<file path="src/rtl/code_sel_pkg.sv">
// Shared constants, types and helpers for the code-status event encoder.
package code_sel_pkg;

    localparam int N_CODES = 18;                 // status bits; bit k maps to code k+1
    localparam int CODE_W  = 6;                  // code width, holds 1..N_CODES
    localparam int CNT_W   = 16;                 // saturating counter width
    localparam int IDX_W   = $clog2(N_CODES);    // bit-index width

    typedef logic [N_CODES-1:0] status_t;
    typedef logic [CODE_W-1:0]  code_t;

    // Bit index k becomes code k+1 (code 0 is never emitted).
    function automatic code_t idx_to_code(input logic [IDX_W-1:0] idx);
        return code_t'(idx) + code_t'(1);
    endfunction

endpackage

</file>
<file path="src/rtl/code_prio_enc.sv">
// Lowest-set-bit priority encoder: reports whether any bit is set, the index
// of the lowest set bit, and that bit isolated as a one-hot mask.
module code_prio_enc #(
    parameter int N     = 18,
    parameter int IDX_W = $clog2(N)
) (
    input  logic [N-1:0]     vec_i,
    output logic             found_o,
    output logic [IDX_W-1:0] index_o,
    output logic [N-1:0]     onehot_o
);

    // Scan from the top down so the lowest set bit is the last one written.
    always_comb begin
        found_o = 1'b0;
        index_o = '0;
        for (int i = N - 1; i >= 0; i--) begin
            if (vec_i[i]) begin
                found_o = 1'b1;
                index_o = IDX_W'(i);
            end
        end
    end

    // Two's-complement trick isolates the lowest set bit.
    assign onehot_o = vec_i & (~vec_i + N'(1));

endmodule

</file>
<file path="src/rtl/code_status_event_enc.sv">
// Code status event encoder: turns newly asserted status bits into code
// events (1..N_CODES) on a valid/ready stream, merging repeated rises of a
// bit that is still waiting for output. Optional macro STATUS_FALL_EVENT_EN
// adds fall events (code_dir_o = 0), which lose arbitration to any rise.
module code_status_event_enc
    import code_sel_pkg::*;
(
    input  logic               clk_i,
    input  logic               rst_i,
    input  logic [N_CODES-1:0] status_i,
    output logic [CODE_W-1:0]  code_o,
    output logic               code_dir_o,
    output logic               code_val_o,
    input  logic               code_ready_i,
    output logic [N_CODES-1:0] pending_o,
    output logic [CNT_W-1:0]   evt_cnt_o,
    output logic [CNT_W-1:0]   merged_cnt_o
);

    // Handshake: an event transfers on a cycle where code_val_o & code_ready_i.
    // Once code_val_o is high, code_o/code_dir_o stay put until that transfer;
    // code_val_o never drops without a transfer (except on reset).

    status_t    status_q;
    status_t    pend_q, pend_d;
    code_t      code_q, code_d;
    logic       dir_q, dir_d;
    logic       val_q, val_d;
    logic [CNT_W-1:0] evt_q, evt_d;
    logic [CNT_W-1:0] merged_q, merged_d;

    status_t    rise;
    status_t    load_mask;
    logic       slot_free;
    logic       handshake;
    logic       merge_hit;

    logic             rise_found;
    logic [IDX_W-1:0] rise_idx;
    status_t          rise_onehot;

    assign rise      = status_i & ~status_q;
    assign handshake = val_q & code_ready_i;
    assign slot_free = ~val_q | code_ready_i;

    code_prio_enc #(.N(N_CODES), .IDX_W(IDX_W)) u_rise_enc (
        .vec_i    (pend_q),
        .found_o  (rise_found),
        .index_o  (rise_idx),
        .onehot_o (rise_onehot)
    );

`ifdef STATUS_FALL_EVENT_EN
    status_t          pend_fall_q, pend_fall_d;
    status_t          fall;
    status_t          load_fall;
    logic             fall_found;
    logic [IDX_W-1:0] fall_idx;
    status_t          fall_onehot;

    assign fall = ~status_i & status_q;

    code_prio_enc #(.N(N_CODES), .IDX_W(IDX_W)) u_fall_enc (
        .vec_i    (pend_fall_q),
        .found_o  (fall_found),
        .index_o  (fall_idx),
        .onehot_o (fall_onehot)
    );
`endif

    // Output slot loading: rises first (lowest index), then falls if enabled.
    always_comb begin
        code_d    = code_q;
        dir_d     = dir_q;
        val_d     = val_q;
        load_mask = '0;
`ifdef STATUS_FALL_EVENT_EN
        load_fall = '0;
`endif
        if (slot_free) begin
            val_d = 1'b0;
            if (rise_found) begin
                code_d    = idx_to_code(rise_idx);
                dir_d     = 1'b1;
                val_d     = 1'b1;
                load_mask = rise_onehot;
            end
`ifdef STATUS_FALL_EVENT_EN
            else if (fall_found) begin
                code_d    = idx_to_code(fall_idx);
                dir_d     = 1'b0;
                val_d     = 1'b1;
                load_fall = fall_onehot;
            end
`endif
        end
    end

    // Pending vectors, merge detection and saturating counters.
    always_comb begin
        pend_d    = (pend_q & ~load_mask) | rise;
        merge_hit = |(rise & pend_q & ~load_mask);
`ifdef STATUS_FALL_EVENT_EN
        pend_fall_d = (pend_fall_q & ~load_fall) | fall;
        merge_hit   = merge_hit | (|(fall & pend_fall_q & ~load_fall));
`endif
        evt_d    = evt_q;
        merged_d = merged_q;
        if (handshake && (evt_q != '1)) begin
            evt_d = evt_q + CNT_W'(1);
        end
        if (merge_hit && (merged_q != '1)) begin
            merged_d = merged_q + CNT_W'(1);
        end
    end

    // State registers, cleared asynchronously by reset.
    always_ff @(posedge clk_i or posedge rst_i) begin
        if (rst_i) begin
            status_q <= '0;
            pend_q   <= '0;
            code_q   <= '0;
            dir_q    <= 1'b0;
            val_q    <= 1'b0;
            evt_q    <= '0;
            merged_q <= '0;
        end else begin
            status_q <= status_i;
            pend_q   <= pend_d;
            code_q   <= code_d;
            dir_q    <= dir_d;
            val_q    <= val_d;
            evt_q    <= evt_d;
            merged_q <= merged_d;
        end
    end

`ifdef STATUS_FALL_EVENT_EN
    // Fall-event pending register.
    always_ff @(posedge clk_i or posedge rst_i) begin
        if (rst_i) begin
            pend_fall_q <= '0;
        end else begin
            pend_fall_q <= pend_fall_d;
        end
    end

    assign pending_o = pend_q | pend_fall_q;
`else
    assign pending_o = pend_q;
`endif

    assign code_o       = code_q;
    assign code_dir_o   = dir_q;
    assign code_val_o   = val_q;
    assign evt_cnt_o    = evt_q;
    assign merged_cnt_o = merged_q;

endmodule
</file>
<file path="config.mk">
export PLATFORM = ihp-sg13g2
export DESIGN_NAME = code_status_event_enc
export DESIGN_NICKNAME = d
export VERILOG_FILES = /design/src/rtl/code_sel_pkg.sv /design/src/rtl/code_prio_enc.sv /design/src/rtl/code_status_event_enc.sv
export SDC_FILE = /design/constraint.sdc
export NUM_CORES = 1
export LEC_CHECK = 0
export BUFFER_PORTS_ARGS = -buffer_cell sg13g2_buf_2
export CORE_UTILIZATION = 45
export DETAILED_ROUTE_END_ITERATION = 16
export PLACE_DENSITY = 0.72
export SYNTH_ARGS = -nofsm -noshare
export SYNTH_HDL_FRONTEND = slang
export SYNTH_SLANG_ARGS = --single-unit
</file>
<file path="constraint.sdc">
create_clock -name clk_i -period 1.5 [get_ports clk_i]
set_input_delay 0.075 -clock clk_i [delete_from_list [all_inputs] [get_ports clk_i]]
set_output_delay 0.075 -clock clk_i [all_outputs]
set_load 0.01 [all_outputs]
</file>
# --- Word level (Yosys, flattened, before mapping) ---
# Cells that the tools add are included.
classes:
  eq_ne: 2
  n_mux: 39
  addsub: 4
  bitwise: 12
  reduce_logical: 4
op_table:
  columns: ["operator", "n"]
  rows:
  - ["$and 18x18->18", 5]
  - ["$mux 5", 18]
  - ["$not 18->18", 3]
  - ["$mux 18", 2]
  - ["$add 16x1->16 const B", 2]
  - ["$ne 16x16->1 const B", 2]
  - ["$mux 1", 19]
  - ["$add 18x1->18 const B", 1]
  - ["$or 18x18->18", 1]
  - ["$reduce_or 18->1", 1]
  - ["$add 5x1->6 const B", 1]
  - ["$logic_and 1x1->1", 2]
  - ["$reduce_and 2->1", 1]
  - ["$and 1x1->1", 1]
  - ["$not 1->1", 1]
  - ["$or 1x1->1", 1]
totals:
  output_inout_bits: 58
  word_cells: 68
  ff_bits: 76
  input_bits: 21

# --- Logic depth before layout (Yosys ltp) ---
# Gate-level depths: netlist of run 1.
depth:
  ltp_word: 24
  mapped_depth: 12
  mapped_depth_nobuf: 8

# --- Cells and area by module ---
# A second synthesis of run 1 with hierarchy kept.
unflattened:
  hier_cells: 386
  hier_area_um2: 6976.2
modules_own_cells:
  columns: ["module", "cells_per_inst", "area_per_inst_um2", "seq_area_each_um2", "instances"]
  rows:
  - ["code_status_event_enc", 317, 6353.9, 3723.1, 1]
  - ["code_prio_enc", 69, 622.3, 0.0, 1]

# --- Least setup slack after synthesis of run 1 ---
# No wires, ideal clock.
synth_path:
  path_kind: "register -> register"
  start: "register pend_q[1], in the netlist pending_o[1]"
  end: "register merged_q[14], in the netlist merged_cnt_o[14]"
  synth_period_minus_slack_ns: 1.585
  stages_incl_launch_ff: 11
  arrival_time_ns: 1.467
  path_buffers: 2
  required_time_ns: 1.382
  path_slack_ns: -0.085
  setup_ns: 0.118
  path_cell_list: "dfrbpq_1 > nor4_2 > nand4_1 > buf_4 > o21ai_1 > inv_1 > a221oi_1 > nand4_1 > buf_4 > and3_2 > mux2_1"
synth_via:
  elab_chain_cells: 9
  elab_cells_between_ends: 12
  classes_between: "1 x add/sub; 4 x mux; 5 x bitwise; 2 x reduce/logical"
synth_lines:
  columns: ["element", "line", "text"]
  rows:
  - ["from (decl)", "code_status_event_enc.sv:25", "status_t pend_q, pend_d;"]
  - ["from (signal assigned)", "code_status_event_enc.sv:129", "pend_q <= pend_d;"]
  - ["$not 18->18", "code_prio_enc.sv:26", "assign onehot_o = vec_i & (~vec_i + N'(1));"]
  - ["$add 18x1->18", "code_prio_enc.sv:26", null]
  - ["$and 18x18->18", "code_prio_enc.sv:26", null]
  - ["$mux 18", "code_status_event_enc.sv:82", "if (rise_found) begin"]
  - ["$mux 18", "code_status_event_enc.sv:80", "if (slot_free) begin"]
  - ["$not 18->18", "code_status_event_enc.sv:102", "merge_hit = |(rise & pend_q & ~load_mask);"]
  - ["$and 18x18->18 (*)", "code_status_event_enc.sv:102", null]
  - ["$reduce_or 18->1 (*)", "code_status_event_enc.sv:102", null]
  - ["$logic_and 1x1->1 (*)", "code_status_event_enc.sv:112", "if (merge_hit && (merged_q != '1)) begin"]
  - ["to (signal assigned)", "code_status_event_enc.sv:134", "merged_q <= merged_d;"]
  - ["to (decl)", "code_status_event_enc.sv:30", "logic [CNT_W-1:0] merged_q, merged_d;"]
# Mark *: on every way between the ends. The rest lies on a longest branch, timed or not.
# A chain may end at the register's enable or synchronous reset.

# --- Worst setup path after layout of run 1 ---
layout_path:
  start: "register pend_q[2], in the netlist pending_o[2]"
  end: "register merged_q[14], in the netlist merged_cnt_o[14]"
layout_via:
  elab_chain_cells: 9
  elab_cells_between_ends: 13
  classes_between: "1 x add/sub; 5 x mux; 5 x bitwise; 2 x reduce/logical"
layout_lines:
  columns: ["element", "line"]
  rows:
  - ["$not 18->18 / $mux 1 (equally long branches)", "code_prio_enc.sv:26, code_prio_enc.sv:18"]
  - ["$add 18x1->18 / $mux 1 (equally long branches)", "code_prio_enc.sv:26, code_prio_enc.sv:18"]
  - ["$and 18x18->18 / $mux 1 (equally long branches)", "code_prio_enc.sv:26, code_prio_enc.sv:18"]
  - ["$mux 18", "code_status_event_enc.sv:82"]
  - ["$mux 18", "code_status_event_enc.sv:80"]
  - ["$not 18->18", "code_status_event_enc.sv:102"]
  - ["$and 18x18->18 (*)", "code_status_event_enc.sv:102"]
  - ["$reduce_or 18->1 (*)", "code_status_event_enc.sv:102"]
  - ["$logic_and 1x1->1 (*)", "code_status_event_enc.sv:112"]
# Marks and branches as above.

==> results of run 1 <==
## metrics by stage
step | setup TNS (ns) | cell area, um^2
after floorplan | -0.286 | 6300
final | -2.45 | 8420
after global placement | -1.21 | 7540
after detailed placement | -2.03 | 7540
after global routing | -5.12 | 8420
after CTS | -2.09 | 8390
## cell families (layout without fill, tap and decap cells)
logic type	Yosys count	in the layout
xor+xnor	25	25
mux	4	4
compound gates	51	51
buf+inv	23	231
other cells	1	1
flops	75	75
simple gates	150	150
## cell usage in the layout, fill, tap and decap left out, types with 3 or more instances in the layout
master	n
nor3_1	4
or2_1	11
and2_2	4
or3_1	3
nor4_2	3
mux2_1	4
a22oi_1	5
a21oi_1	13
nor2_1	17
buf_4	4
nand2_1	17
inv_1	20
a21o_1	9
a21oi_2	3
nand4_1	12
and4_1	5
dfrbpq_1	73
and2_1	7
nor2b_1	18
nand3b_1	5
o21ai_1	17
xnor2_1	19
nand2b_1	11
buf_8	18
buf_1	87
nor4_1	3
dlygate4sd3_1	19
a221oi_1	4
nand3_1	20
buf_2	82
xor2_1	6
## sequential cells by signal, summed over array words and instances, names as in the netlist
name	flops
pending_o	18
status_q	18
evt_cnt_o	16
merged_cnt_o	16
code_o	5
code_dir_o	1
code_val_o	1
## power groups by stage
stage	clock (mW)	combinational, mW	sequential (mW)
2_1_floorplan	0	0.261	3.12
3_3_place_gp	0	0.637	3.04
3_5_place_dp	0	0.655	3.05
4_1_cts	1.47	0.688	3.03
5_1_grt	1.55	0.757	3.05
6_report	1.44	0.678	3.03
## critical path, stage by stage (launching register included)
cell and delay (ns):
dfrbpq_1 0.19, nor4_2 0.21, buf_2 0.14, nand4_1 0.09, buf_4 0.12, o21ai_1 0.10, inv_1 0.05, a221oi_1 0.14
nand4_1 0.15, buf_4 0.13, and3_2 0.12, mux2_1 0.13
## layer usage
layer / vias to the layer above / part of all wire (%) / global-route usage, %
Metal1: 1604 / - / -
Metal2: 1333 / 52 / 18.6
Metal3: 40 / 45 / 11.8
Metal4: 3 / 2.1 / 0
Metal5: - / 0.073 / 0
## area by class of cell
class	count	area share, %
Inverter	16	1.06
Multi-Input combinational cell	230	29.1
Timing Repair Buffer	184	20.3
Clock buffer	26	5.43
Sequential cell	75	43.7
Tie cell	1	0.0862
Clock inverter	5	0.323
## repair_timing
item | in CTS | in global routing
setup buffers | 7 | 1
hold endpoints to repair | 35 | 0
gates resized for setup | 3 | 6
pin swaps | 8 | 12
setup endpoints to repair | 17 | 25
hold buffers | 19 | 0
## path summary, 6_finish.rpt
kind / startpoint / endpoint / slack, ns / depth (start not counted)
min reg2reg: status_q[11] / pending_o[11] / 0.27 / 1
max in group asynchronous: rst_i / status_q[9] / 0.61 / 5
max reg2reg: pending_o[2] / merged_cnt_o[14] / -0.18 / 11
max: pending_o[2] / merged_cnt_o[14] / -0.18 / 11
min in group asynchronous: rst_i / evt_cnt_o[10] / 0.36 / 3
min: code_ready_i / evt_cnt_o[15] / 0.05 / 4
==> results.yml, run 1 <==
status:
  outcome: "finished with violations"
  violations: "max-fanout violations, negative setup slack"
power:
  sequentialPowerShare_pct: 58.8
  ir_worst_vdd_mv: 11.8
  power_report.internal_total_mw: 4.15
  clock_power_share_pct: 28.0
  powerDensity_nw_per_um2: 611
  switchingPower_uw: 990
  comb_power_share_pct: 13.2
  p_leak_nw: 363
  sw_frac_of_total_pct: 19.2
  report.power.total_mw: 5.14
floorplanning:
  die_height_um: 153
  floorplan.core_area_um2: 13300
  initial_core_util_pct: 47.2
  die_width_um: 153
  num_rows: 30
  die_area_um2: 23500
  well_tap_count: 0
  ios: 79
placement:
  place.gp.congestion: 0.500
  io_buffers: 77
  post-dp-hpwl_um: 9480
  post-place-ws_ns: -0.149
  place_inst: 479
cells_and_area:
  fill_cells: 678
  layout.core_utilization_pct: 63.1
  multiInputGateArea_um2: 2450
  finalNetCount: 546
  instances_no_fill: 537
  post_route_cells_drive_above_1_share_pct: 22.9
  layout.area.seq_um2: 3680
  diodes_inserted: 0
  area_delta_synth_final_pct: 33.8
timing:
  max-slew-margin-rel_pct: 87.6
  final-hold-violation-count: 0
  min_period_ns: 1.68
  unrepaired_setup_endpoints_after_global_routing: "true"
  worst_pin_slew_ns: 0.311
  slew_violations: 0
  post-route-period-util_pct: 112
  post-route-worst-setup-slack_ns: -0.181
  drv_fanout: 1
  final.setup_skew_ns: 0.00828
  worst_hold_margin_ns: 0.0532
  setup-violations-final: 16
  fmax_mhz: 595
logic_synthesis:
  synth_top_cells_by_area: "dfrbpq_1, xnor2_1, nand3_1"
  syn-mean-instance-area_um2: 19.1
  ys.warnings.count: 1
  synthesis.area_um2: 6290
  share_of_the_synthesized_area_in_the_top_cell_type_pct: 58.4
  synth_area_leader_cell: "dfrbpq_1"
  yosysSeqAreaShare_pct: 58.4
  synthCells: 329
  synthXorXnorAreaFrac_pct: 5.77
  synth_most_common_cell: "dfrbpq_1"
  ys.flop_type: "dfrbpq_1"
  synth.mux.area_fraction_pct: 1.15
  dominant_combinational_cell_family_by_area_after_synthesis: "simple AND/OR/NAND/NOR gates"
  synth_nets: 350
  synth_compound_gate_area_share_pct: 8.36
  synthTopCellsByCount: "dfrbpq_1, nand3_1, nand2_1, xnor2_1, nor2b_1"
  ys_types: 34
  synth-simple-area-share_pct: 23.2
  ys_ff_latch: 75
global_route:
  grt_pass1_wl_um: 19800
  grt_use_total_pct: 7.39
  global_route.overflow_total: 0
  via_count_of_the_first_global_routing_pass: 3203
  pin_count_of_the_biggest_net_entering_global_routing: 17
  antenna_found_initial: 0
clock_tree:
  clkSlewWorstSetupHoldPaths_ns: 0.04
  cts.root.buffer_cell: "buf_4"
  inserted_clock_buffers: 17
  cts.sinks: 75
  insertion_delay_ns: 0.33
  clock_tree_from_tritoncts: "built"
  clock_path_buffers: 2
  clock_tree.htree_level_count: 4
route:
  detailedRoute.firstPassIterationCount: 4
  ant_nets: 0
  detail_route.wirelength.metal2_um: 6500
  route.metal3.wl_um: 5630
  drt-vias-per-instance: 5.55
  drt_drc_violations_left: 0
  dr_total_vias: 2980
  metal4WireLength_um: 255
  totalWireLength_um: 12400
  drt_wl_cell_um: 23.1
  drt_iter0_drc: 137
worst_setup_path:
  worstSetupPathType: "flip-flop to flip-flop"
  crit_path_start_kind: "flip-flop"
  critPathMaxFanout: 7
  worstPathRequired_ns: 1.71
  timing.critical_path.arrival_ns: 1.90
  end_kind: "flip-flop"
hold_path:
  worst_hold_path_type: "input port to flip-flop"
flow_run:
  drv.max_cap_violation_count: 0
(Power assumes the default switching activity.)
==> run 2, diff against run 1 <==
--- a/config.mk
+++ b/config.mk
@@ -6,9 +6,10 @@
 export NUM_CORES = 1
 export LEC_CHECK = 0
 export BUFFER_PORTS_ARGS = -buffer_cell sg13g2_buf_2
-export CORE_UTILIZATION = 45
+export CORE_UTILIZATION = 50
+export CTS_BUF_LIST = sg13g2_buf_4
 export DETAILED_ROUTE_END_ITERATION = 16
-export PLACE_DENSITY = 0.72
+export PLACE_DENSITY = 0.79
 export SYNTH_ARGS = -nofsm -noshare
 export SYNTH_HDL_FRONTEND = slang
 export SYNTH_SLANG_ARGS = --single-unit
==> results.yml, run 2 (same netlist as run 1, synthesis figures left out) <==
status:
  outcome: "finished with violations"
  violations: "max-fanout violations, negative setup slack"
cells_and_area:
  multiInputGateArea_um2: 2470
  fill_cells: 598
  diodes_inserted: 0
  final_common_cell: "buf_2"
  mostFrequentLayoutCells: "buf_2, buf_1, dfrbpq_1, inv_1, buf_4"
  area_delta_synth_final_pct: 34.1
  finalNetCount: 565
  post_route_cells_drive_above_1_share_pct: 24.8
  layout.area.seq_um2: 3680
floorplanning:
  initial_core_util_pct: 51.3
  num_rows: 29
  die_width_um: 147
  die_area_um2: 21700
  die_height_um: 147
  floorplan.core_area_um2: 12300
  well_tap_count: 0
  ios: 79
route:
  drt_wl_cell_um: 23.4
  detail_route.wirelength.metal2_um: 7130
  metal4WireLength_um: 522
  drt_iter0_drc: 220
  ant_nets: 0
  detailedRoute.firstPassIterationCount: 4
  drt-vias-per-instance: 5.69
  dr_total_vias: 3162
  drt_drc_violations_left: 0
  totalWireLength_um: 13000
  route.metal3.wl_um: 5370
hold_path:
  worst_hold_path_type: "input port to flip-flop"
  worstHoldPathCells: 3
global_route:
  metal2_track_usage_gr_pct: 22.4
  via_count_of_the_first_global_routing_pass: 3289
  grt_util_metal3_pct: 12.3
  globalRoutemetal4Util_pct: 0.298
  antenna_found_initial: 0
  grt_use_total_pct: 8.43
  grt_pass1_wl_um: 20800
  pin_count_of_the_biggest_net_entering_global_routing: 17
  global_route.overflow_total: 0
  most_crowded_layer_gr: "Metal2"
worst_setup_path:
  worstPathRequired_ns: 1.66
  critical_path.cell_chain: "nor4_2 > buf_2 > nand3_1 > o21ai_1 > buf_1 > o21ai_1 > nor3_2 > nand4_1 > buf_4 > and3_2 > mux2_1"
  slowest_stage_cell_crit_path: "nor4_2"
  end_kind: "flip-flop"
  worstSetupPathType: "flip-flop to flip-flop"
  timing.critical_path.slowest_cell_delay_ns: 0.23
  critPathMaxFanout: 8
  timing.critical_path.arrival_ns: 1.86
  crit_path_start_kind: "flip-flop"
  ff2ff_path_depth: 11
  cpMostUsedCell: "o21ai_1"
power:
  p_leak_nw: 293
  powerDensity_nw_per_um2: 550
  ir_worst_vdd_mv: 6.65
  report.power.total_mw: 4.64
clock_tree:
  clkSlewWorstSetupHoldPaths_ns: 0.05
  cts.root.buffer_cell: "buf_4"
  clock_tree.htree_level_count: 4
  inserted_clock_buffers: 17
  cts.sinks: 75
  clock_path_buffers: 2
  clock_tree_from_tritoncts: "built"
  insertion_delay_ns: 0.28
timing:
  post-route-period-util_pct: 113
  min_period_ns: 1.69
  final.setup_skew_ns: 0.00710
  final-hold-violation-count: 0
  slew_violations: 0
  post-route-worst-setup-slack_ns: -0.195
  worst_pin_slew_ns: 0.239
  max-slew-margin-rel_pct: 90.5
  setup-violations-final: 21
  drv_fanout: 1
  totalNegativeSetupSlack_ns: -3.11
  unrepaired_setup_endpoints_after_global_routing: "true"
  fmax_mhz: 590
placement:
  post-dp-hpwl_um: 9850
  place.gp.congestion: 0.488
  io_buffers: 77
flow_run:
  drv.max_cap_violation_count: 0
-- run 2: cell count changes in the layout (fill, tap and decap cells not counted), moves of 2 or more --
| cell | previous run | this run |
|---|---|---|
| buf_2 | 82 | 91 |
| dfrbpq_2 | 2 | 4 |
| buf_4 | 4 | 21 |
| dfrbpq_1 | 73 | 71 |
| inv_1 | 20 | 29 |
| buf_8 | 18 | 2 |
-- run 2: power by group --
part	switching (mW)	internal, mW	total (mW)
Clock	0.478	0.441	0.919
Sequential	0.108	2.92	3.03
Combinational	0.341	0.350	0.690
Total	0.927	3.71	4.64
-- run 2: metrics by stage --
step | area [um^2] | std cells | setup WS (ns) | hold slack (ns) | utilization, %
after floorplan | 6300 | 329 | -0.0396 | 0.107 | -
after global placement | 7510 | 478 | -0.0864 | 0.170 | 61.3
after detailed placement | 7510 | 478 | -0.159 | 0.172 | 61.3
after CTS | 8320 | 549 | -0.134 | 0.0140 | 67.9
after global routing | 8430 | 556 | -0.327 | 0.00687 | 68.8
final | 8430 | 556 | -0.195 | 0.0318 | 68.8
-- run 2: routing by layer --
layer | vias to the layer above | share of wire [%]
Metal3 | 91 | 41
Metal1 | 1654 | -
Metal2 | 1417 | 55
Metal5 | - | 0
Metal4 | 0 | 4.0
-- run 2: area by class of cell --
type | instances | share of cell area (%)
clock buffers | 17 | 2.93
clock inverters | 14 | 0.904
inverters | 16 | 1.05
multi-input cells | 230 | 29.3
flip-flops and latches | 75 | 43.7
tie cells | 1 | 0.0861
repair buffers | 203 | 22.1
-- run 2: path summary, 6_finish.rpt --
kind	startpoint	slack, ns	end
max	pending_o[2]	-0.19	merged_cnt_o[14]
min	status_i[8]	0.03	pending_o[8]
max reg2reg	pending_o[2]	-0.19	merged_cnt_o[14]
min reg2reg	status_q[11]	0.28	pending_o[11]
max in group asynchronous	rst_i	0.99	status_q[3]
min in group asynchronous	rst_i	0.16	pending_o[13]
-- run 2: worst max-delay path, delay by kind of cell, from the launching register on --
kind                   cells  cell delay (ns)
AO/OA/AOI/OAI              2             0.20
buffers and inverters      3             0.38
flip-flops                 1             0.20
multiplexers               1             0.13
AND/OR/NAND/NOR            5             0.67
-- run 2: timing repair --
item / in CTS / in global routing
gates cloned: 0 / 0
pin swaps: 11 / 13
endpoints found under the setup margin: 18 / 35
setup buffers: 25 / 14
hold endpoints to repair: 23 / 0
hold buffers: 18 / 0
resized for setup: 7 / 17
==> run 3, diff against run 2 <==
--- a/config.mk
+++ b/config.mk
@@ -10,6 +10,7 @@
 export CTS_BUF_LIST = sg13g2_buf_4
 export DETAILED_ROUTE_END_ITERATION = 16
 export PLACE_DENSITY = 0.79
+export SETUP_SLACK_MARGIN = 0.1
 export SYNTH_ARGS = -nofsm -noshare
 export SYNTH_HDL_FRONTEND = slang
 export SYNTH_SLANG_ARGS = --single-unit
==> results.yml, run 3 (same netlist as run 1, synthesis figures left out) <==
flow_run:
  drv.max_cap_violation_count: 0
timing:
  unrepaired_setup_endpoints_after_global_routing: "true"
  drv_fanout: 1
  fmax_mhz: 563
  setup-violations-final: 19
  worst_pin_slew_ns: 0.331
  slew_violations: 0
  final.setup_skew_ns: 0.00931
  max-slew-margin-rel_pct: 86.8
  final-hold-violation-count: 0
  worst_hold_margin_ns: 0.0320
  min_period_ns: 1.78
  post-route-period-util_pct: 118
  post-route-worst-setup-slack_ns: -0.277
cells_and_area:
  fill_cells: 559
  final_common_cell: "buf_1"
  area_delta_synth_final_pct: 35.4
  finalNetCount: 573
  final_design_area_no_fill_um2: 8510
  diodes_inserted: 0
  layout.area.seq_um2: 3690
  post_route_cells_drive_above_1_share_pct: 24.6
  multiInputGateArea_um2: 2480
  mostFrequentLayoutCells: "buf_1, buf_2, dfrbpq_1, inv_1"
placement:
  post-place-ws_ns: -0.164
  post-dp-hpwl_um: 9710
  place.gp.congestion: 0.497
  io_buffers: 77
  dpl-instance-area_um2: 7550
route:
  drt_iter0_drc: 254
  ant_nets: 0
  drt-vias-per-instance: 5.68
  dr_total_vias: 3201
  drt_drc_violations_left: 0
  drt_wl_cell_um: 23.1
  totalWireLength_um: 13000
  detailedRoute.firstPassIterationCount: 4
floorplanning:
  ios: 79
  floorplan.core_area_um2: 12300
  die_width_um: 147
  die_area_um2: 21700
  well_tap_count: 0
  initial_core_util_pct: 51.3
  num_rows: 29
  die_height_um: 147
global_route:
  grt_use_total_pct: 8.15
  via_count_of_the_first_global_routing_pass: 3171
  grt_pass1_wl_um: 20100
  antenna_found_initial: 0
  pin_count_of_the_biggest_net_entering_global_routing: 17
  global_route.overflow_total: 0
status:
  outcome: "finished with violations"
  violations: "max-fanout violations, negative setup slack"
worst_setup_path:
  timing.critical_path.arrival_ns: 1.94
  reg2reg_from: "pending_o[0]"
  critical_path.cell_chain: "nor4_2 > buf_1 > buf_1 > nand4_1 > buf_4 > o21ai_1 > inv_1 > a221oi_1 > nand4_1 > buf_4 > and3_2 > mux2_1"
  critPathMaxFanout: 8
  ff2ff_path_depth: 12
  critPathTopFamily: "simple AND/OR/NAND/NOR gates"
  crit_path_start_kind: "flip-flop"
  end_of_the_worst_register_to_register_path: "merged_cnt_o[14]"
  worstSetupPathType: "flip-flop to flip-flop"
  end_kind: "flip-flop"
  worstPathRequired_ns: 1.66
  crit_buf_inv: 5
  slowest_stage_cell_crit_path: "dfrbpq_2"
  timing.critical_path.slowest_cell_delay_ns: 0.19
  critical_path_depth: 12
  rrSetupSlack_ns: -0.28
clock_tree:
  cts.root.buffer_cell: "buf_4"
  clkSlewWorstSetupHoldPaths_ns: 0.05
  insertion_delay_ns: 0.29
  clock_tree.htree_level_count: 4
  cts.sinks: 75
  clock_path_buffers: 2
  clock_tree_from_tritoncts: "built"
  inserted_clock_buffers: 17
hold_path:
  worst_hold_startpoint: "status_i[8]"
  worstHoldPathCells: 3
  worstHoldEndpoint: "pending_o[8]"
  worst_hold_path_type: "input port to flip-flop"
power:
  powerDensity_nw_per_um2: 545
  p_leak_nw: 295
  ir_worst_vdd_mv: 5.57
## run 3: cell type report
| class | instances | area share, % |
|---|---|---|
| clock inverters | 14 | 0.895 |
| tie cells | 1 | 0.0852 |
| flip-flops and latches | 75 | 43.3 |
| multi-input cells | 230 | 29.1 |
| clock buffers | 17 | 2.90 |
| repair buffers | 211 | 22.7 |
| inverters | 16 | 1.04 |
## run 3: what timing repair did
item                                    4_1_cts  5_1_grt
hold buffers                                 18        1
gates resized for setup                      11       13
endpoints found under the setup margin       27       31
setup buffers                                11       22
endpoints found under the hold margin        23        1
pin swaps                                     7       12
## run 3: tightest hold or removal path: cells and delay by family
kind	cells	cell delay, ns
AO/OA/AOI/OAI	1	0.07
buffers and inverters	1	0.07
AND/OR/NAND/NOR	1	0.07
## run 3: worst max-delay path by stage
stage / start / to
3_5_place_dp: pending_o[13] / merged_cnt_o[1]
4_1_cts: pending_o[2] / merged_cnt_o[14]
5_1_grt: pending_o[0] / merged_cnt_o[14]
3_3_place_gp: pending_o[11] / merged_cnt_o[14]
6_report: pending_o[0] / merged_cnt_o[14]
2_1_floorplan: pending_o[4] / merged_cnt_o[14]
## run 3: through the flow
stage                     setup TNS, ns  util, %  total power, mW  cells
after floorplan                  -0.295        -             3.38    329
after global placement            -1.27     61.6             3.66    481
after detailed placement          -2.11     61.6             3.70    481
after CTS                         -1.95     67.6             4.65    541
after global routing              -6.40     69.5             4.83    564
final                             -4.15     69.5             4.64    564
## run 3: per-layer routing
layer / routed length, um / share of wire (%) / global-route usage, %
Metal2: 7030 / 54 / 21.2
Metal3: 5580 / 43 / 12.4
Metal4: 420 / 3.2 / 0.0852
Metal5: 0 / 0 / 0
## run 3: power breakdown
group | internal [mW] | total (mW) | switching, mW
logic | 0.345 | 0.672 | 0.327
registers | 2.93 | 3.05 | 0.119
clock network | 0.441 | 0.918 | 0.477
